File: config.mk
export PLATFORM = ihp-sg13g2
export DESIGN_NAME = jtag_tap_controller
export DESIGN_NICKNAME = d
export VERILOG_FILES = /design/src/rtl/jtag_tap_controller.sv
export SDC_FILE = /design/constraint.sdc
export NUM_CORES = 1
export LEC_CHECK = 0
export ABC_AREA = 1
export BUFFER_PORTS_ARGS = -buffer_cell sg13g2_buf_2
export CAP_MARGIN = 10
export CORE_AREA = 25 25 201 204
export DETAILED_ROUTE_END_ITERATION = 12
export DIE_AREA = 0 0 226 229
export GPL_TIMING_DRIVEN = 0
export PLACE_DENSITY_LB_ADDON = 0.08
export SLEW_MARGIN = 10
export SYNTH_ARGS = -nofsm -noshare
export SYNTH_HDL_FRONTEND = slang
export SYNTH_SLANG_ARGS = --single-unit
File: constraint.sdc
create_clock -name clk -period 1.1 [get_ports clk]
set_input_delay 0.055 -clock clk [delete_from_list [all_inputs] [get_ports clk]]
set_output_delay 0.055 -clock clk [all_outputs]
set_load 0.005 [all_outputs]
File: src/rtl/jtag_tap_controller.sv
// rtl/jtag_tap_controller.sv - IEEE 1149.1 TAP FSM with IR, BYPASS, USER and BSR data registers
// Optional feature macro: JTAG_IDCODE_EN (adds IDCODE opcode 2 with a 32-bit DR)
module jtag_tap_controller #(
    parameter int IR_WIDTH          = 5,
    parameter int TEST_VECTOR_WIDTH = 32,
    parameter int BSR_WIDTH         = 62
) (
    input  logic                         clk,
    input  logic                         reset,
    input  logic                         tms,
    input  logic                         tdi,
    input  logic [TEST_VECTOR_WIDTH-1:0] userDataIn,
    input  logic [BSR_WIDTH-1:0]         bsrDataIn,
    output logic                         tdo,
    output logic                         tdoValid,
    output logic [3:0]                   tapState,
    output logic [IR_WIDTH-1:0]          irValue,
    output logic [TEST_VECTOR_WIDTH-1:0] userDataOut,
    output logic [BSR_WIDTH-1:0]         bsrDataOut,
    output logic                         updateDrPulse
);

    typedef enum logic [3:0] {
        ST_RESET      = 4'd0,
        ST_IDLE       = 4'd1,
        ST_DR_SCAN    = 4'd2,
        ST_IR_SCAN    = 4'd3,
        ST_CAPTURE_IR = 4'd4,
        ST_SHIFT_IR   = 4'd5,
        ST_EXIT1_IR   = 4'd6,
        ST_PAUSE_IR   = 4'd7,
        ST_EXIT2_IR   = 4'd8,
        ST_UPDATE_IR  = 4'd9,
        ST_CAPTURE_DR = 4'd10,
        ST_SHIFT_DR   = 4'd11,
        ST_EXIT1_DR   = 4'd12,
        ST_PAUSE_DR   = 4'd13,
        ST_EXIT2_DR   = 4'd14,
        ST_UPDATE_DR  = 4'd15
    } tap_state_e;

    localparam logic [IR_WIDTH-1:0] OP_BYPASS = IR_WIDTH'(0);
    localparam logic [IR_WIDTH-1:0] OP_USER   = IR_WIDTH'(1);
    localparam logic [IR_WIDTH-1:0] OP_BSR    = IR_WIDTH'(6);
`ifdef JTAG_IDCODE_EN
    localparam logic [IR_WIDTH-1:0] OP_IDCODE = IR_WIDTH'(2);
    localparam logic [IR_WIDTH-1:0] IR_DEFAULT = OP_IDCODE;
    localparam logic [31:0]         IDCODE_VALUE = 32'h1234_5ACF;
`else
    localparam logic [IR_WIDTH-1:0] IR_DEFAULT = OP_BYPASS;
`endif

    tap_state_e                   state_q, state_d;
    logic [IR_WIDTH-1:0]          ir_shift_q, ir_value_q;
    logic                         bypass_q;
    logic [TEST_VECTOR_WIDTH-1:0] user_shift_q, user_out_q;
    logic [BSR_WIDTH-1:0]         bsr_shift_q, bsr_out_q;
    logic                         upd_pulse_q;
    logic                         sel_user, sel_bsr, sel_idcode;

    // Instruction decode; every unlisted opcode falls through to BYPASS
    assign sel_user = (ir_value_q == OP_USER);
    assign sel_bsr  = (ir_value_q == OP_BSR);
`ifdef JTAG_IDCODE_EN
    assign sel_idcode = (ir_value_q == OP_IDCODE);
    logic [31:0] idcode_shift_q;

    // IDCODE DR: loads the fixed device ID on capture, shifts LSB-first
    always_ff @(posedge clk or negedge reset) begin
        if (!reset) begin
            idcode_shift_q <= '0;
        end else if (sel_idcode && state_q == ST_CAPTURE_DR) begin
            idcode_shift_q <= IDCODE_VALUE;
        end else if (sel_idcode && state_q == ST_SHIFT_DR) begin
            idcode_shift_q <= {tdi, idcode_shift_q[31:1]};
        end
    end
`else
    assign sel_idcode = 1'b0;
`endif

    // TAP state register
    always_ff @(posedge clk or negedge reset) begin
        if (!reset) state_q <= ST_RESET;
        else        state_q <= state_d;
    end

    // TAP next-state decode from tms
    always_comb begin
        state_d = state_q;
        case (state_q)
            ST_RESET:      state_d = tms ? ST_RESET      : ST_IDLE;
            ST_IDLE:       state_d = tms ? ST_DR_SCAN    : ST_IDLE;
            ST_DR_SCAN:    state_d = tms ? ST_IR_SCAN    : ST_CAPTURE_DR;
            ST_IR_SCAN:    state_d = tms ? ST_RESET      : ST_CAPTURE_IR;
            ST_CAPTURE_IR: state_d = tms ? ST_EXIT1_IR   : ST_SHIFT_IR;
            ST_SHIFT_IR:   state_d = tms ? ST_EXIT1_IR   : ST_SHIFT_IR;
            ST_EXIT1_IR:   state_d = tms ? ST_UPDATE_IR  : ST_PAUSE_IR;
            ST_PAUSE_IR:   state_d = tms ? ST_EXIT2_IR   : ST_PAUSE_IR;
            ST_EXIT2_IR:   state_d = tms ? ST_UPDATE_IR  : ST_SHIFT_IR;
            ST_UPDATE_IR:  state_d = tms ? ST_DR_SCAN    : ST_IDLE;
            ST_CAPTURE_DR: state_d = tms ? ST_EXIT1_DR   : ST_SHIFT_DR;
            ST_SHIFT_DR:   state_d = tms ? ST_EXIT1_DR   : ST_SHIFT_DR;
            ST_EXIT1_DR:   state_d = tms ? ST_UPDATE_DR  : ST_PAUSE_DR;
            ST_PAUSE_DR:   state_d = tms ? ST_EXIT2_DR   : ST_PAUSE_DR;
            ST_EXIT2_DR:   state_d = tms ? ST_UPDATE_DR  : ST_SHIFT_DR;
            ST_UPDATE_DR:  state_d = tms ? ST_DR_SCAN    : ST_IDLE;
            default:       state_d = ST_RESET;
        endcase
    end

    // IR shift path: capture the 01 pattern, shift LSB-first
    always_ff @(posedge clk or negedge reset) begin
        if (!reset) begin
            ir_shift_q <= '0;
        end else if (state_q == ST_CAPTURE_IR) begin
            ir_shift_q <= IR_WIDTH'(1);
        end else if (state_q == ST_SHIFT_IR) begin
            ir_shift_q <= (ir_shift_q >> 1) | (IR_WIDTH'(tdi) << (IR_WIDTH - 1));
        end
    end

    // Active instruction: loaded in Update-IR, forced to default in Test-Logic-Reset
    always_ff @(posedge clk or negedge reset) begin
        if (!reset) begin
            ir_value_q <= IR_DEFAULT;
        end else if (state_q == ST_RESET) begin
            ir_value_q <= IR_DEFAULT;
        end else if (state_q == ST_UPDATE_IR) begin
            ir_value_q <= ir_shift_q;
        end
    end

    // Data shift registers: only the selected DR captures or shifts
    always_ff @(posedge clk or negedge reset) begin
        if (!reset) begin
            bypass_q     <= 1'b0;
            user_shift_q <= '0;
            bsr_shift_q  <= '0;
        end else if (state_q == ST_CAPTURE_DR) begin
            if (sel_user)                             user_shift_q <= userDataIn;
            else if (sel_bsr)                         bsr_shift_q  <= bsrDataIn;
            else if (!sel_idcode)                     bypass_q     <= 1'b0;
        end else if (state_q == ST_SHIFT_DR) begin
            if (sel_user)
                user_shift_q <= (user_shift_q >> 1) | (TEST_VECTOR_WIDTH'(tdi) << (TEST_VECTOR_WIDTH - 1));
            else if (sel_bsr)
                bsr_shift_q <= (bsr_shift_q >> 1) | (BSR_WIDTH'(tdi) << (BSR_WIDTH - 1));
            else if (!sel_idcode)
                bypass_q <= tdi;
        end
    end

    // Parallel DR outputs latched in Update-DR, plus the one-cycle update strobe
    always_ff @(posedge clk or negedge reset) begin
        if (!reset) begin
            user_out_q  <= '0;
            bsr_out_q   <= '0;
            upd_pulse_q <= 1'b0;
        end else begin
            upd_pulse_q <= (state_q == ST_UPDATE_DR);
            if (state_q == ST_UPDATE_DR && sel_user) user_out_q <= user_shift_q;
            if (state_q == ST_UPDATE_DR && sel_bsr)  bsr_out_q  <= bsr_shift_q;
        end
    end

    // Serial output mux: bit0 of the active shift path, quiet outside shift states
    always_comb begin
        tdo      = 1'b0;
        tdoValid = 1'b0;
        if (state_q == ST_SHIFT_IR) begin
            tdoValid = 1'b1;
            tdo      = ir_shift_q[0];
        end else if (state_q == ST_SHIFT_DR) begin
            tdoValid = 1'b1;
            if (sel_user)     tdo = user_shift_q[0];
            else if (sel_bsr) tdo = bsr_shift_q[0];
`ifdef JTAG_IDCODE_EN
            else if (sel_idcode) tdo = idcode_shift_q[0];
`endif
            else              tdo = bypass_q;
        end
    end

    assign tapState      = state_q;
    assign irValue       = ir_value_q;
    assign userDataOut   = user_out_q;
    assign bsrDataOut    = bsr_out_q;
    assign updateDrPulse = upd_pulse_q;

endmodule
File: ihp-sg13g2_excerpts/config.mk
# From ihp-sg13g2/config.mk (excerpt)
# A value set with ?= is a default, which the design's own settings replace.
export DONT_USE_CELLS += \
sg13g2_lgcp_1 \
sg13g2_sighold \
sg13g2_slgcp_1 \
sg13g2_dfrbp_2
export CORE_MARGIN ?= 17.5
export PLACE_DENSITY ?= 0.65
export MIN_ROUTING_LAYER    ?= Metal2
export MAX_ROUTING_LAYER    ?= Metal5
File: ihp-sg13g2_excerpts/tech.lef
# From ihp-sg13g2/lef/sg13g2_tech.lef (excerpt)
LAYER Metal1
  TYPE ROUTING ;
  DIRECTION HORIZONTAL ;
  PITCH 0.42 ;
  WIDTH 0.16 ;
END Metal1
LAYER Metal2
  TYPE ROUTING ;
  DIRECTION VERTICAL ;
  PITCH 0.48 ;
  WIDTH 0.20 ;
END Metal2
LAYER Metal3
  TYPE ROUTING ;
  DIRECTION HORIZONTAL ;
  PITCH 0.42 ;
  WIDTH 0.20 ;
END Metal3
LAYER Metal4
  TYPE ROUTING ;
  DIRECTION VERTICAL ;
  PITCH 0.48 ;
  WIDTH 0.20 ;
END Metal4
LAYER Metal5
  TYPE ROUTING ;
  DIRECTION HORIZONTAL ;
  PITCH 0.42 ;
  WIDTH 0.20 ;
END Metal5
# From ihp-sg13g2/lef/sg13g2_stdcell.lef (excerpt)
SITE CoreSite
  CLASS CORE ;
  SIZE 0.48 BY 3.78 ;
END CoreSite
File: ihp-sg13g2_excerpts/setRC.tcl
# From ihp-sg13g2/setRC.tcl (excerpt)
# Resistance in kohm and capacitance in pF, per um of wire. Final timing uses extracted values instead.
set_layer_rc -layer Metal2 -resistance 2.53519E-03 -capacitance 1.69121E-04
set_layer_rc -layer Metal3 -resistance 1.54329E-03 -capacitance 1.82832E-04
set_layer_rc -layer Metal4 -resistance 6.31424E-04 -capacitance 1.66454E-04
set_layer_rc -layer Metal5 -resistance 6.84051E-04 -capacitance 8.57431E-05
set_wire_rc -signal -resistance 2.07259E-03 -capacitance 1.73072E-04
set_wire_rc -clock -resistance 2.48603E-03 -capacitance 1.44812E-04
File: ihp-sg13g2_excerpts/cells.lib
/* Parts of the Liberty data used for synthesis and timing (excerpt, values as in the source). It
   holds, for a selection of cell families, the type with the most instances after synthesis of run
   1. It also covers part of the worst setup path after synthesis of run 1. Some of that path's arcs
   have their delay table, in full. The other tables are samples, cut to their first index points.
   Other cells, attributes and tables are omitted. */
/* ihp-sg13g2/lib/sg13g2_stdcell_typ_1p20V_25C.lib */
library (sg13g2_stdcell_typ_1p20V_25C) {
  delay_model : table_lookup;
  capacitive_load_unit (1,pf);
  leakage_power_unit : "1pW";
  time_unit : "1ns";
  voltage_unit : "1V";
  nom_temperature : 25;
  nom_voltage : 1.2;
  operating_conditions (sg13g2_stdcell_typ_1p20V_25C) {
    process : 1;
    temperature : 25;
    voltage : 1.2;
  }
  lu_table_template (TIMING_DELAY_7x7ds1) {
    variable_1 : input_net_transition;
    variable_2 : total_output_net_capacitance;
  }
  power_lut_template (passive_POWER_7x1ds1) {
    variable_1 : input_transition_time;
  }
  cell (sg13g2_buf_8) {
    area : 23.5872;
    pin (X) {
      direction : "output";
      function : "A";
      timing () {
        related_pin : "A";
        timing_sense : positive_unate;
        timing_type : combinational;
        cell_fall (TIMING_DELAY_7x7ds1) {
          index_1 ("0.0186, 0.0966, 0.174, 0.3294, 0.6408, 1.263, 2.5074");
          index_2 ("0.001, 0.1872, 0.312, 0.5184, 0.864, 1.44, 2.4");
          values ( \
            "0.0630408, 0.128584, 0.164302, 0.222447, 0.319423, 0.480942, 0.749679", \
            "0.100198, 0.166951, 0.202729, 0.260967, 0.357986, 0.519298, 0.787991", \
            "0.124937, 0.193854, 0.229647, 0.287936, 0.384826, 0.546217, 0.814808", \
            "0.160674, 0.234479, 0.270332, 0.328381, 0.425315, 0.58644, 0.855168", \
            "0.209615, 0.292884, 0.329405, 0.386781, 0.483137, 0.643491, 0.912004", \
            "0.270826, 0.368124, 0.405768, 0.465241, 0.5607, 0.720198, 0.98756", \
            "0.347584, 0.465706, 0.509064, 0.569767, 0.666411, 0.82741, 1.09411" \
          );
        }
      }
    }
    pin (A) {
      direction : "input";
      capacitance : 0.00856578;
      rise_capacitance : 0.00870885;
      fall_capacitance : 0.00842272;
    }
  }
  cell (sg13g2_dfrbpq_1) {
    area : 48.9888;
    cell_leakage_power : 510.516;
    pin (Q) {
      direction : "output";
      function : "IQ";
    }
    pin (CLK) {
      direction : "input";
      capacitance : 0.00276968;
      rise_capacitance : 0.00296935;
      fall_capacitance : 0.00253673;
      internal_power () {
        rise_power (passive_POWER_7x1ds1) {
          index_1 ("0.0186, 0.0966, 0.174");
          values ( \
            "0.0110468, 0.0106605, 0.0106869" \
          );
        }
      }
    }
    pin (D) {
      direction : "input";
      capacitance : 0.00141962;
      rise_capacitance : 0.00140953;
      fall_capacitance : 0.00142972;
    }
    pin (RESET_B) {
      direction : "input";
      capacitance : 0.00508666;
      rise_capacitance : 0.00509659;
      fall_capacitance : 0.00507838;
    }
    ff (IQ,IQN) {
      clear : "RESET_B'";
      clocked_on : "CLK";
      next_state : "D";
    }
  }
  cell (sg13g2_inv_2) {
    area : 7.2576;
    pin (Y) {
      direction : "output";
      function : "!(A)";
      timing () {
        related_pin : "A";
        timing_sense : negative_unate;
        timing_type : combinational;
        cell_fall (TIMING_DELAY_7x7ds1) {
          index_1 ("0.0186, 0.0966, 0.174, 0.3294, 0.6408, 1.263, 2.5074");
          index_2 ("0.001, 0.0468, 0.078, 0.1296, 0.216, 0.36, 0.6");
          values ( \
            "0.0173028, 0.0716669, 0.106156, 0.163123, 0.258475, 0.417396, 0.68226", \
            "0.0342181, 0.117249, 0.15504, 0.213225, 0.308645, 0.46743, 0.732307", \
            "0.0429622, 0.15119, 0.195612, 0.259395, 0.357625, 0.516723, 0.781222", \
            "0.0539328, 0.201876, 0.259013, 0.336465, 0.4471, 0.613105, 0.878538", \
            "0.0687964, 0.27678, 0.354385, 0.456963, 0.594909, 0.787725, 1.07158", \
            "0.0883517, 0.380479, 0.491683, 0.632519, 0.819937, 1.06572, 1.40555", \
            "0.113438, 0.515765, 0.676644, 0.88139, 1.14059, 1.48104, 1.92428" \
          );
        }
      }
    }
    pin (A) {
      direction : "input";
      capacitance : 0.00567488;
      rise_capacitance : 0.0057764;
      fall_capacitance : 0.00557335;
    }
  }
  cell (sg13g2_nand2_1) {
    area : 7.2576;
    cell_leakage_power : 81.2456;
    pin (Y) {
      direction : "output";
      function : "!(A*B)";
    }
    pin (A) {
      direction : "input";
      capacitance : 0.00288593;
      rise_capacitance : 0.00292764;
      fall_capacitance : 0.00284422;
    }
    pin (B) {
      direction : "input";
      capacitance : 0.00297812;
      rise_capacitance : 0.00309603;
      fall_capacitance : 0.0028602;
    }
  }
  cell (sg13g2_o21ai_1) {
    area : 9.072;
    cell_leakage_power : 126.64;
    pin (Y) {
      direction : "output";
      function : "!((A1+A2)*B1)";
    }
    pin (A1) {
      direction : "input";
      capacitance : 0.00337155;
      rise_capacitance : 0.00346418;
      fall_capacitance : 0.00327892;
    }
    pin (A2) {
      direction : "input";
      capacitance : 0.0033406;
      rise_capacitance : 0.00352754;
      fall_capacitance : 0.00315366;
    }
    pin (B1) {
      direction : "input";
      capacitance : 0.00320963;
      rise_capacitance : 0.00329962;
      fall_capacitance : 0.00311964;
    }
  }
}
Use of the excerpt's cells after synthesis of run 1
{ "synth_cell_usage": {"columns": ["cell", "n", "area_um2"], "rows": [
  ["nand2_1", 221, 1603.9],
  ["dfrbpq_1", 204, 9993.7],
  ["o21ai_1", 201, 1823.5],
  ["buf_8", 15, 353.8],
  ["inv_2", 5, 36.3],
  ["other types (14)", 385, 3017.3],
  ["all cells", 1031, 16828.5]
]} }

Slew, load and delay along the worst setup path after synthesis of run 1
No wires, ideal clock.
{ "synth_path_start": {"kind": "reg2reg", "launch_clk_at_ns": 0.0000} }
{ "synth_path_arcs": {"columns": ["cell", "pins", "edge_in_out", "input_slew_ns", "fanout", "load_pF", "cell_delay_ns", "t_out_ns"], "rows": [
  ["dfrbpq_1", "CLK->Q", "rise->rise", 0.0000, 5, 0.0199, 0.2022, 0.2022],
  ["inv_2", "A->Y", "rise->fall", 0.0896, 2, 0.0087, 0.0463, 0.2485],
  ["nor2_2", "B->Y", "fall->rise", 0.0317, 4, 0.0148, 0.0779, 0.3264],
  ["inv_2", "A->Y", "rise->fall", 0.0816, 2, 0.0109, 0.0477, 0.3742],
  ["nor2_2", "B->Y", "fall->rise", 0.0335, 4, 0.0148, 0.0784, 0.4526],
  ["nand2_1", "B->Y", "rise->fall", 0.0814, 1, 0.0036, 0.0666, 0.5192],
  ["buf_4", "A->X", "fall->fall", 0.0394, 6, 0.0213, 0.0866, 0.6058],
  ["buf_8", "A->X", "fall->fall", 0.0318, 10, 0.0626, 0.0911, 0.6968],
  ["buf_8", "A->X", "fall->fall", 0.0390, 10, 0.0328, 0.0840, 0.7808],
  ["o21ai_1", "A1->Y", "fall->rise", 0.0284, 1, 0.0014, 0.0733, 0.8542]
]} }
{ "synth_path_end": {"t_arrival_ns": 0.8542, "t_required_ns": 0.9729, "setup_slack_ns": 0.1187} }

==> results of run 1 <==
[registers in the layout, summed over array words and instances (netlist names)]
| register | cells |
|---|---|
| bsrDataOut | 62 |
| bsr_shift_q | 62 |
| bypass_q | 1 |
| irValue | 5 |
| ir_shift_q | 5 |
| tapState | 4 |
| updateDrPulse | 1 |
| userDataOut | 32 |
| user_shift_q | 32 |
[through the flow]
stage          hold WS, ns  utilization (%)  power [uW]  setup slack [ns]
2_1_floorplan        0.152                -       12900             0.119
3_3_place_gp         0.250             61.3       14000             -1.68
3_5_place_dp         0.251             63.5       14100            -0.619
4_1_cts              0.153             83.2       21200           -0.0822
5_1_grt              0.164             86.7       22300            -0.204
6_report             0.161             86.7       21700            -0.139
[final timing paths]
check                      cells after the start              end            from  slack (ns)
min reg2reg                                    2   bsrDataOut[56]  bsrDataOut[56]        0.28
min in group clk                               2   bsrDataOut[56]  bsrDataOut[56]        0.28
max                                           11  bsr_shift_q[55]     tapState[3]       -0.14
max in group asynchronous                      5   bsrDataOut[20]           reset        0.07
max reg2reg                                   11  bsr_shift_q[55]     tapState[3]       -0.14
min                                            2      tapState[1]           reset        0.16
[cell families after synthesis]
kind of cell           count (synthesis)  share of synthesized area, %
flip-flops                           204                          59.4
AO/OA/AOI/OAI                        301                          16.2
buffers and inverters                184                          9.28
AND/OR/NAND/NOR                      342                          15.1
[layout make-up]
type / instances / area share (%)
repair buffers: 477 / 25.7
multi-input cells: 643 / 21.6
flip-flops and latches: 204 / 37.9
inverters: 122 / 2.67
plain buffers: 60 / 6.80
clock inverters: 1 / 0.0412
clock buffers: 33 / 5.26
[metal layers]
| layer | track usage, % | vias to the layer above |
|---|---|---|
| Metal2 | 29.4 | 4468 |
| Metal3 | 17.2 | 357 |
| Metal4 | 0.120 | 0 |
| Metal5 | 0 | - |
| Metal1 | - | 4505 |
[report_power, final]
| group | switching [uW] | internal [uW] |
|---|---|---|
| Combinational | 2140 | 1880 |
| Clock | 2160 | 4020 |
| Sequential | 431 | 11000 |
[placed cells by master (no fill, tap or decap), types with 57 or more instances in the layout]
cell type	count
dlygate4sd3_1	96
nor2_1	81
buf_2	229
o21ai_1	201
inv_1	109
buf_8	57
buf_16	93
dfrbpq_1	195
nand2_1	190
buf_1	83
[timing repair]
action,CTS,global route
pin swaps,106,66
endpoints found under the hold margin,96,0
hold buffers,96,0
setup buffers,70,36
setup endpoints to repair,197,199
resized for setup,330,96
==> impl_metrics.py, run 1 <==
metrics = {
    "floorplan": {
        "n_tap_cell": 0,
        "coreArea_mm2": 0.0305,
        "pin_count": 204,
        "die_y_um": 229,
        "die_w_um": 226,
        "die_area_mm2": 0.0518,
        "start_util_pct": 55.2,
        "rows": 46,
    },
    "layout": {
        "drive_above_1_share_pct": 33.7,
        "final_area_mm2": 0.0264,
        "nets": 1637,
        "fillCellCount": 902,
        "antenna_cells": 0,
        "layout.cells.non_filler": 1540,
        "multi_input_area_mm2": 0.00570,
        "register_area_mm2": 0.0100,
        "syn_to_final_growth_pct": 56.9,
    },
    "global_route": {
        "antenna_found_initial": 0,
        "gr-total-overflow": 0,
        "grt_first_pass_wirelength_mm": 67.9,
        "grtUsageTotal_pct": 11.3,
        "grt_max_degree": 9,
        "grt_pass1_vias": 9293,
    },
    "worst_setup_path": {
        "critPathTopFamily": "buffers and inverters",
        "worst_setup_path_end_kind": "flip-flop",
        "worst-path-buf-inv": 7,
        "cp_slowest_stage_delay_ns": 0.22,
        "crit_chain": "inv_4, nor2_2, inv_2, nor2_2, nand2_2, buf_8, buf_16, buf_16, buf_16, buf_16, o21ai_1",
        "cp_slowest_cell": "dfrbpq_2",
        "crit_fanout": 8,
        "crit_path_frequent_cell": "buf_16",
        "start_kind": "flip-flop",
        "critical_path_required_ns": 1.26,
        "crit_type": "flip-flop to flip-flop",
        "arrival_ns": 1.40,
    },
    "placement": {
        "placed_cell_area_mm2": 0.0194,
        "gp_routability_congestion": 0.543,
        "numPortBuffers": 203,
        "placedCellCount": 1329,
        "hpwlAfterDp_mm": 30.7,
    },
    "logic_synthesis": {
        "synth_nets": 1129,
        "synth_area_leader_cell": "dfrbpq_1",
        "synth-main-ff-cell": "dfrbpq_1",
        "yosysSeqAreaShare_pct": 59.4,
        "synthCells": 1031,
        "yosysMostFrequentCell": "nand2_1",
        "syn_avg_cell_area_um2": 16.3,
        "synthTopCellsByArea": "dfrbpq_1 (59%), o21ai_1 (11%), nand2_1 (9.5%)",
        "synth_cell_types": 19,
        "synth_common_cells": "nand2_1 (221), dfrbpq_1 (204), o21ai_1 (201)",
        "synth_top_area_share_pct": 59.4,
        "syn_area_mm2": 0.0168,
        "ys_ff_latch": 204,
        "ys_warn_count": 1,
    },
    "timing": {
        "rsz0062_at_grt": "yes",
        "setup_viol": 185,
        "setup_tns_ns": -15.37,
        "period_minus_slack_ns": 1.24,
        "skew_ns": 0.0102,
        "timing.final.max_slew_violations": 0,
        "period_share_pct": 113,
        "slew_headroom_pct": 88.1,
        "tightest_slew_ns": 0.298,
        "clock.fmax_ghz": 0.807,
        "fin_ws_ns": -0.139,
        "hold_viol": 0,
        "drv_fanout": 0,
    },
    "clock_network": {
        "clk_pin_slew_ns": 0.03,
        "cts_tree": "done",
        "cts_sinks": 204,
        "clockBufferDepth": 3,
        "cts_inserted_buffers": 31,
        "cts_max_level": 2,
        "cts-root-buf": "buf_8",
        "clk_latency_ns": 0.30,
    },
    "outcome": {
        "violations": "negative setup slack",
        "outcome": "complete, but fails checks",
    },
    "route": {
        "wl_per_cell_um": 31.1,
        "drtPass1Iterations": 5,
        "metal3_length_mm": 19.9,
        "dr_wl_metal4_mm": 1.97,
        "drt_iter0_drc": 600,
        "routed.top_layer": "Metal4",
        "routed_wl_mm": 47.9,
        "ant_nets": 0,
        "vias": 9330,
        "wl_metal2_mm": 26.1,
        "route.detailed.drc": 0,
        "avgViaCountPerCell": 6.06,
    },
    "hold_path": {
        "min_path_type": "input port to async pin",
    },
    "pwr": {
        "p_leak_uw": 0.589,
        "p_per_area_mw_per_mm2": 821,
        "ir_worst_vdd_uv": 11600,
    },
    "job": {
        "maxCapViolCount": 0,
    },
}
Power figures use the tool's default switching activity.
==> run 2, diff against run 1 <==
==> constraint.sdc (replaced) <==
create_clock -name clk -period 1.3 [get_ports clk]
set_input_delay 0.065 -clock clk [delete_from_list [all_inputs] [get_ports clk]]
set_output_delay 0.065 -clock clk [all_outputs]
set_load 0.005 [all_outputs]
==> run 2 against run 1 <==
  * The run now ends clean
  * Fmax fell by 0.88%
  * First-iteration DRC count fell by 40%
  * Clock skew rose by 0.0034 ns
  * Critical endpoint is now bsr_shift_q[24]
  * Critical path depth did not move
  * Register-to-register slack improved by 0.19 ns
==> impl_metrics.py, run 2 (same netlist as run 1, synthesis figures left out) <==
metrics = {
    "outcome": {
        "outcome": "completed",
    },
    "layout": {
        "final_cell_mix": "buf_2 (241), nand2_1 (212), o21ai_1 (201), dfrbpq_1 (196), inv_1 (115)",
        "layout_commonest_cell": "buf_2",
        "layout.cells.non_filler": 1474,
        "syn_to_final_growth_pct": 35.8,
        "fin_util_pct": 75.0,
        "drive_above_1_share_pct": 25.4,
        "antenna_cells": 0,
        "nets": 1571,
    },
    "worst_setup_path": {
        "rr_worst_depth": 11,
        "r2r_slack_ns": 0.05,
        "start_kind": "flip-flop",
        "critical_path_required_ns": 1.46,
        "worst-path-buf-inv": 7,
        "critPathTopFamily": "buffers and inverters",
        "crit_type": "flip-flop to flip-flop",
        "worst_setup_path_end_kind": "flip-flop",
        "crit_chain": "inv_2, nor2_2, inv_2, nor2_2, nand2_2, buf_8, buf_8, buf_8, buf_8, buf_4, o21ai_1",
        "cp_slowest_cell": "dfrbpq_2",
        "crit_path_frequent_cell": "buf_8",
        "r2r_start": "tapState[3]",
        "crit_fanout": 8,
        "arrival_ns": 1.41,
        "cp_slowest_stage_delay_ns": 0.21,
        "rr_endpoint": "bsr_shift_q[24]",
    },
    "hold_path": {
        "hp-start": "bsrDataIn[10]",
        "whs_path_depth": 3,
        "min_path_type": "input port to flip-flop",
        "whs_endpoint": "bsr_shift_q[10]",
    },
    "floorplan": {
        "die_w_um": 226,
        "n_tap_cell": 0,
        "die_area_mm2": 0.0518,
        "coreArea_mm2": 0.0305,
        "rows": 46,
        "die_y_um": 229,
        "pin_count": 204,
        "start_util_pct": 55.2,
    },
    "clock_network": {
        "cts-root-buf": "buf_8",
        "clk_latency_ns": 0.30,
        "clockBufferDepth": 3,
        "cts_tree": "done",
        "cts_sinks": 204,
        "cts_max_level": 2,
        "clk_pin_slew_ns": 0.03,
        "cts_inserted_buffers": 31,
    },
    "timing": {
        "clock.fmax_ghz": 0.800,
        "drv_fanout": 0,
        "tightest_slew_ns": 0.268,
        "hold_viol": 0,
        "period_minus_slack_ns": 1.25,
        "period_share_pct": 96.2,
        "setup_viol": 0,
        "slew_headroom_pct": 89.3,
        "skew_ns": 0.0136,
        "timing.final.max_slew_violations": 0,
        "rsz0062_at_grt": "yes",
    },
    "route": {
        "routed_wl_mm": 41.0,
        "avgViaCountPerCell": 5.68,
        "vias": 8370,
        "route.detailed.drc": 0,
        "drtPass1Iterations": 5,
        "metal3_length_mm": 18.2,
        "drt_iter0_drc": 360,
        "wl_metal2_mm": 21.9,
        "routed.top_layer": "Metal5",
        "ant_nets": 0,
        "dr_wl_metal4_um": 829,
        "wl_per_cell_um": 27.8,
    },
    "placement": {
        "gp_routability_congestion": 0.543,
        "numPortBuffers": 203,
        "placedCellCount": 1329,
        "hpwlAfterDp_mm": 30.7,
    },
    "global_route": {
        "grtUsageTotal_pct": 10.2,
        "grt_first_pass_wirelength_mm": 61.5,
        "grt_pass1_vias": 8756,
        "antenna_found_initial": 0,
        "gr-total-overflow": 0,
        "grt_max_degree": 9,
    },
    "pwr": {
        "ir_worst_vdd_uv": 18800,
        "p_per_area_mw_per_mm2": 764,
        "p_leak_uw": 0.684,
        "power.total_uw": 17500,
    },
    "job": {
        "maxCapViolCount": 0,
    },
}
[run 2: where the power goes]
group / internal (uW) / switching (uW)
logic: 1170 / 1450
registers: 9340 / 310
clock network: 3400 / 1800
total: 13900 / 3550
[run 2: per-layer routing]
layer   up-vias  GRT usage, %
Metal5        -             0
Metal1     4355             -
Metal4        2             0
Metal2     3871          25.8
Metal3      142          16.3
[run 2: stage by stage]
stage                     worst slack [ns]  instance area [um^2]  setup TNS (ns)  hold slack [ns]
final                               0.0495                 22900               0           0.0266
after global routing               -0.0418                 22900          -0.818          0.00289
after CTS                          0.00439                 22500               0         0.000353
after detailed placement            -0.419                 19400          -46.42            0.261
after global placement               -1.49                 18700         -288.91            0.260
after floorplan                      0.319                 16800               0            0.162
[run 2: worst min-delay path: stages]
cell and delay, ns:
buf_2 0.06, a21oi_1 0.09, o21ai_1 0.07
[run 2: layout make-up]
cell class	instances	area (um^2)
flip-flops and latches	204	10000
fillers	1317	7610
repair buffers	409	4510
plain buffers	62	931
inverters	122	684
multi-input cells	643	5330
clock buffers	33	1390
clock inverters	1	10.9
[run 2: how the worst max path moves through the flow]
stage / start / end / slack, ns / depth (start not counted)
2_1_floorplan: tapState[3] / bsr_shift_q[0] / 0.32 / 9
3_3_place_gp: reset / userDataOut[9] / -1.49 / 1
3_5_place_dp: tapState[3] / bsr_shift_q[55] / -0.42 / 11
4_1_cts: irValue[0] / user_shift_q[21] / 0.004 / 8
5_1_grt: irValue[4] / userDataOut[31] / -0.04 / 9
6_report: tapState[3] / bsr_shift_q[24] / 0.05 / 11
[run 2: timing repair]
action                                 CTS  global route
hold buffers                            90             1
setup buffers                            7            14
cloned                                   0             0
pin swaps                                5            19
endpoints found under the hold margin   90             1
resized for setup                       59            48
setup endpoints to repair              175           157
==> run 3, diff against run 2 <==
--- a/config.mk
+++ b/config.mk
@@ -13,6 +13,7 @@
 export DIE_AREA = 0 0 226 229
 export GPL_TIMING_DRIVEN = 0
 export PLACE_DENSITY_LB_ADDON = 0.08
+export REMOVE_ABC_BUFFERS = 1
 export SLEW_MARGIN = 10
 export SYNTH_ARGS = -nofsm -noshare
 export SYNTH_HDL_FRONTEND = slang
==> run 3 against run 2 <==
  * Cell area down 2.8%
  * Worst setup slack better by 0.0085 ns
  * Global-route usage down 0.79 points
  * Critical path depth down 1
  * Fmax up 0.68%
  * Sequential power about the same
  * Cell count down 2.6%
  * Critical endpoint is now user_shift_q[10]
==> impl_metrics.py, run 3 (same netlist as run 1, synthesis figures left out) <==
metrics = {
    "outcome": {
        "outcome": "completed",
    },
    "timing": {
        "timing.final.max_slew_violations": 0,
        "period_share_pct": 95.5,
        "tightest_slew_ns": 0.244,
        "hold_viol": 0,
        "setup_viol": 0,
        "slew_headroom_pct": 90.3,
        "period_minus_slack_ns": 1.24,
        "skew_ns": 0.00780,
        "rsz0062_at_grt": "yes",
        "fin_ws_ns": 0.0580,
        "drv_fanout": 0,
        "clock.fmax_ghz": 0.805,
    },
    "layout": {
        "syn_to_final_growth_pct": 32.1,
        "antenna_cells": 0,
        "nets": 1533,
        "register_area_mm2": 0.0100,
        "final_cell_mix": "buf_2 (233), nand2_1 (217), o21ai_1 (201), dfrbpq_1 (199), inv_1 (115)",
        "fillCellCount": 1331,
        "layout.cells.non_filler": 1436,
        "multi_input_area_mm2": 0.00529,
        "drive_above_1_share_pct": 23.6,
        "layout_commonest_cell": "buf_2",
    },
    "worst_setup_path": {
        "r2r_slack_ns": 0.06,
        "cp_slowest_cell": "dfrbpq_1",
        "worst_setup_path_end_kind": "flip-flop",
        "worst-path-buf-inv": 6,
        "cp_slowest_stage_delay_ns": 0.22,
        "r2r_start": "tapState[2]",
        "rr_worst_depth": 10,
        "crit_fanout": 8,
        "crit_type": "flip-flop to flip-flop",
        "arrival_ns": 1.40,
        "rr_endpoint": "user_shift_q[10]",
        "start_kind": "flip-flop",
        "critical_path_required_ns": 1.46,
        "crit_chain": "nor2_2, inv_2, nor2_2, inv_2, nor2_2, inv_4, buf_4, buf_4, buf_4, o21ai_1",
        "critPathTopFamily": "buffers and inverters",
    },
    "clock_network": {
        "cts_tree": "done",
        "cts_max_level": 2,
        "cts_inserted_buffers": 31,
        "clockBufferDepth": 3,
        "cts_sinks": 204,
        "clk_pin_slew_ns": 0.03,
        "clk_latency_ns": 0.30,
        "cts-root-buf": "buf_8",
    },
    "hold_path": {
        "hp-start": "bsrDataIn[17]",
        "min_path_type": "input port to flip-flop",
        "whs_endpoint": "bsr_shift_q[17]",
        "whs_path_depth": 3,
    },
    "floorplan": {
        "die_y_um": 229,
        "start_util_pct": 55.2,
        "n_tap_cell": 0,
        "coreArea_mm2": 0.0305,
        "pin_count": 204,
        "rows": 46,
        "die_area_mm2": 0.0518,
        "die_w_um": 226,
    },
    "global_route": {
        "grt_pass1_vias": 8377,
        "gr-total-overflow": 0,
        "grtUsageTotal_pct": 9.46,
        "grt_max_degree": 9,
        "antenna_found_initial": 0,
        "grt_first_pass_wirelength_mm": 56.9,
    },
    "placement": {
        "gp_routability_congestion": 0.536,
        "hpwlAfterDp_mm": 28.5,
        "place_worst_setup_slack_ns": -0.353,
        "numPortBuffers": 203,
        "placedCellCount": 1300,
    },
    "route": {
        "metal3_length_mm": 16.7,
        "drtPass1Iterations": 5,
        "wl_metal2_mm": 20.1,
        "avgViaCountPerCell": 5.68,
        "ant_nets": 0,
        "routed_wl_mm": 37.7,
        "vias": 8163,
        "wl_per_cell_um": 26.2,
        "route.detailed.drc": 0,
        "drt_iter0_drc": 404,
        "dr_wl_metal4_um": 919,
    },
    "pwr": {
        "ir_worst_vdd_uv": 21600,
        "p_leak_uw": 0.715,
        "p_per_area_mw_per_mm2": 779,
    },
    "job": {
        "maxCapViolCount": 0,
    },
}
==> run 3: changes by cell type in the layout (fill, tap and decap cells not counted), sizes merged <==
cell,previous run,this run
buf,413,373
dlygate4sd3,91,93
==> run 3: per-layer routing <==
layer	global-route usage (%)	part of all wire [%]	vias up
Metal1	-	-	4273
Metal2	23.9	53	3728
Metal4	0	2.4	0
Metal5	0	0	-
Metal3	14.9	44	162
==> run 3: layout make-up <==
cell class              count  share of cell area, %
flip-flops and latches    204                   45.0
multi-input cells         643                   23.8
repair buffers            433                   21.8
clock buffers              33                   6.25
inverters                 122                   3.06
clock inverters             1                 0.0490
==> run 3: worst max path at each step <==
stage | from | to | slack, ns | cells past startpoint
floorplan | tapState[3] | bsr_shift_q[0] | -1.36 | 6
global placement | tapState[3] | user_shift_q[31] | -2.64 | 7
detailed placement | tapState[1] | bsr_shift_q[48] | -0.35 | 9
CTS | irValue[3] | bsrDataOut[0] | 0.004 | 8
global route | tapState[3] | tdo | -0.05 | 9
finish | tapState[2] | user_shift_q[10] | 0.06 | 10
==> run 3: metrics by stage <==
stage	power [uW]	utilization (%)	hold slack, ns	cell area, um^2	setup TNS, ns
2_1_floorplan	10900	-	0.162	15900	-213.18
3_3_place_gp	11800	58.4	0.240	17800	-705.13
3_5_place_dp	11800	61.4	0.247	18700	-21.46
4_1_cts	17200	71.8	0.0000408	21900	0
5_1_grt	17900	72.9	0.00141	22200	-0.261
6_report	17300	72.9	0.00700	22200	0
==> run 3: repair_timing <==
action | in CTS | in global routing
endpoints found under the hold margin | 91 | 3
hold buffers | 90 | 3
setup buffers | 4 | 7
pin swaps | 5 | 6
setup endpoints to repair | 166 | 144
resized for setup | 88 | 56
==> run 3: tightest hold or removal path, stage by stage <==
cell and delay (ns):
buf_2 0.06, a21oi_1 0.08, o21ai_1 0.06
==> run 3: report_power, final <==
group | switching, uW | internal, uW | total [uW]
Clock | 1810 | 3400 | 5210
Sequential | 319 | 9340 | 9660
Combinational | 1350 | 1100 | 2450
Total | 3470 | 13800 | 17300
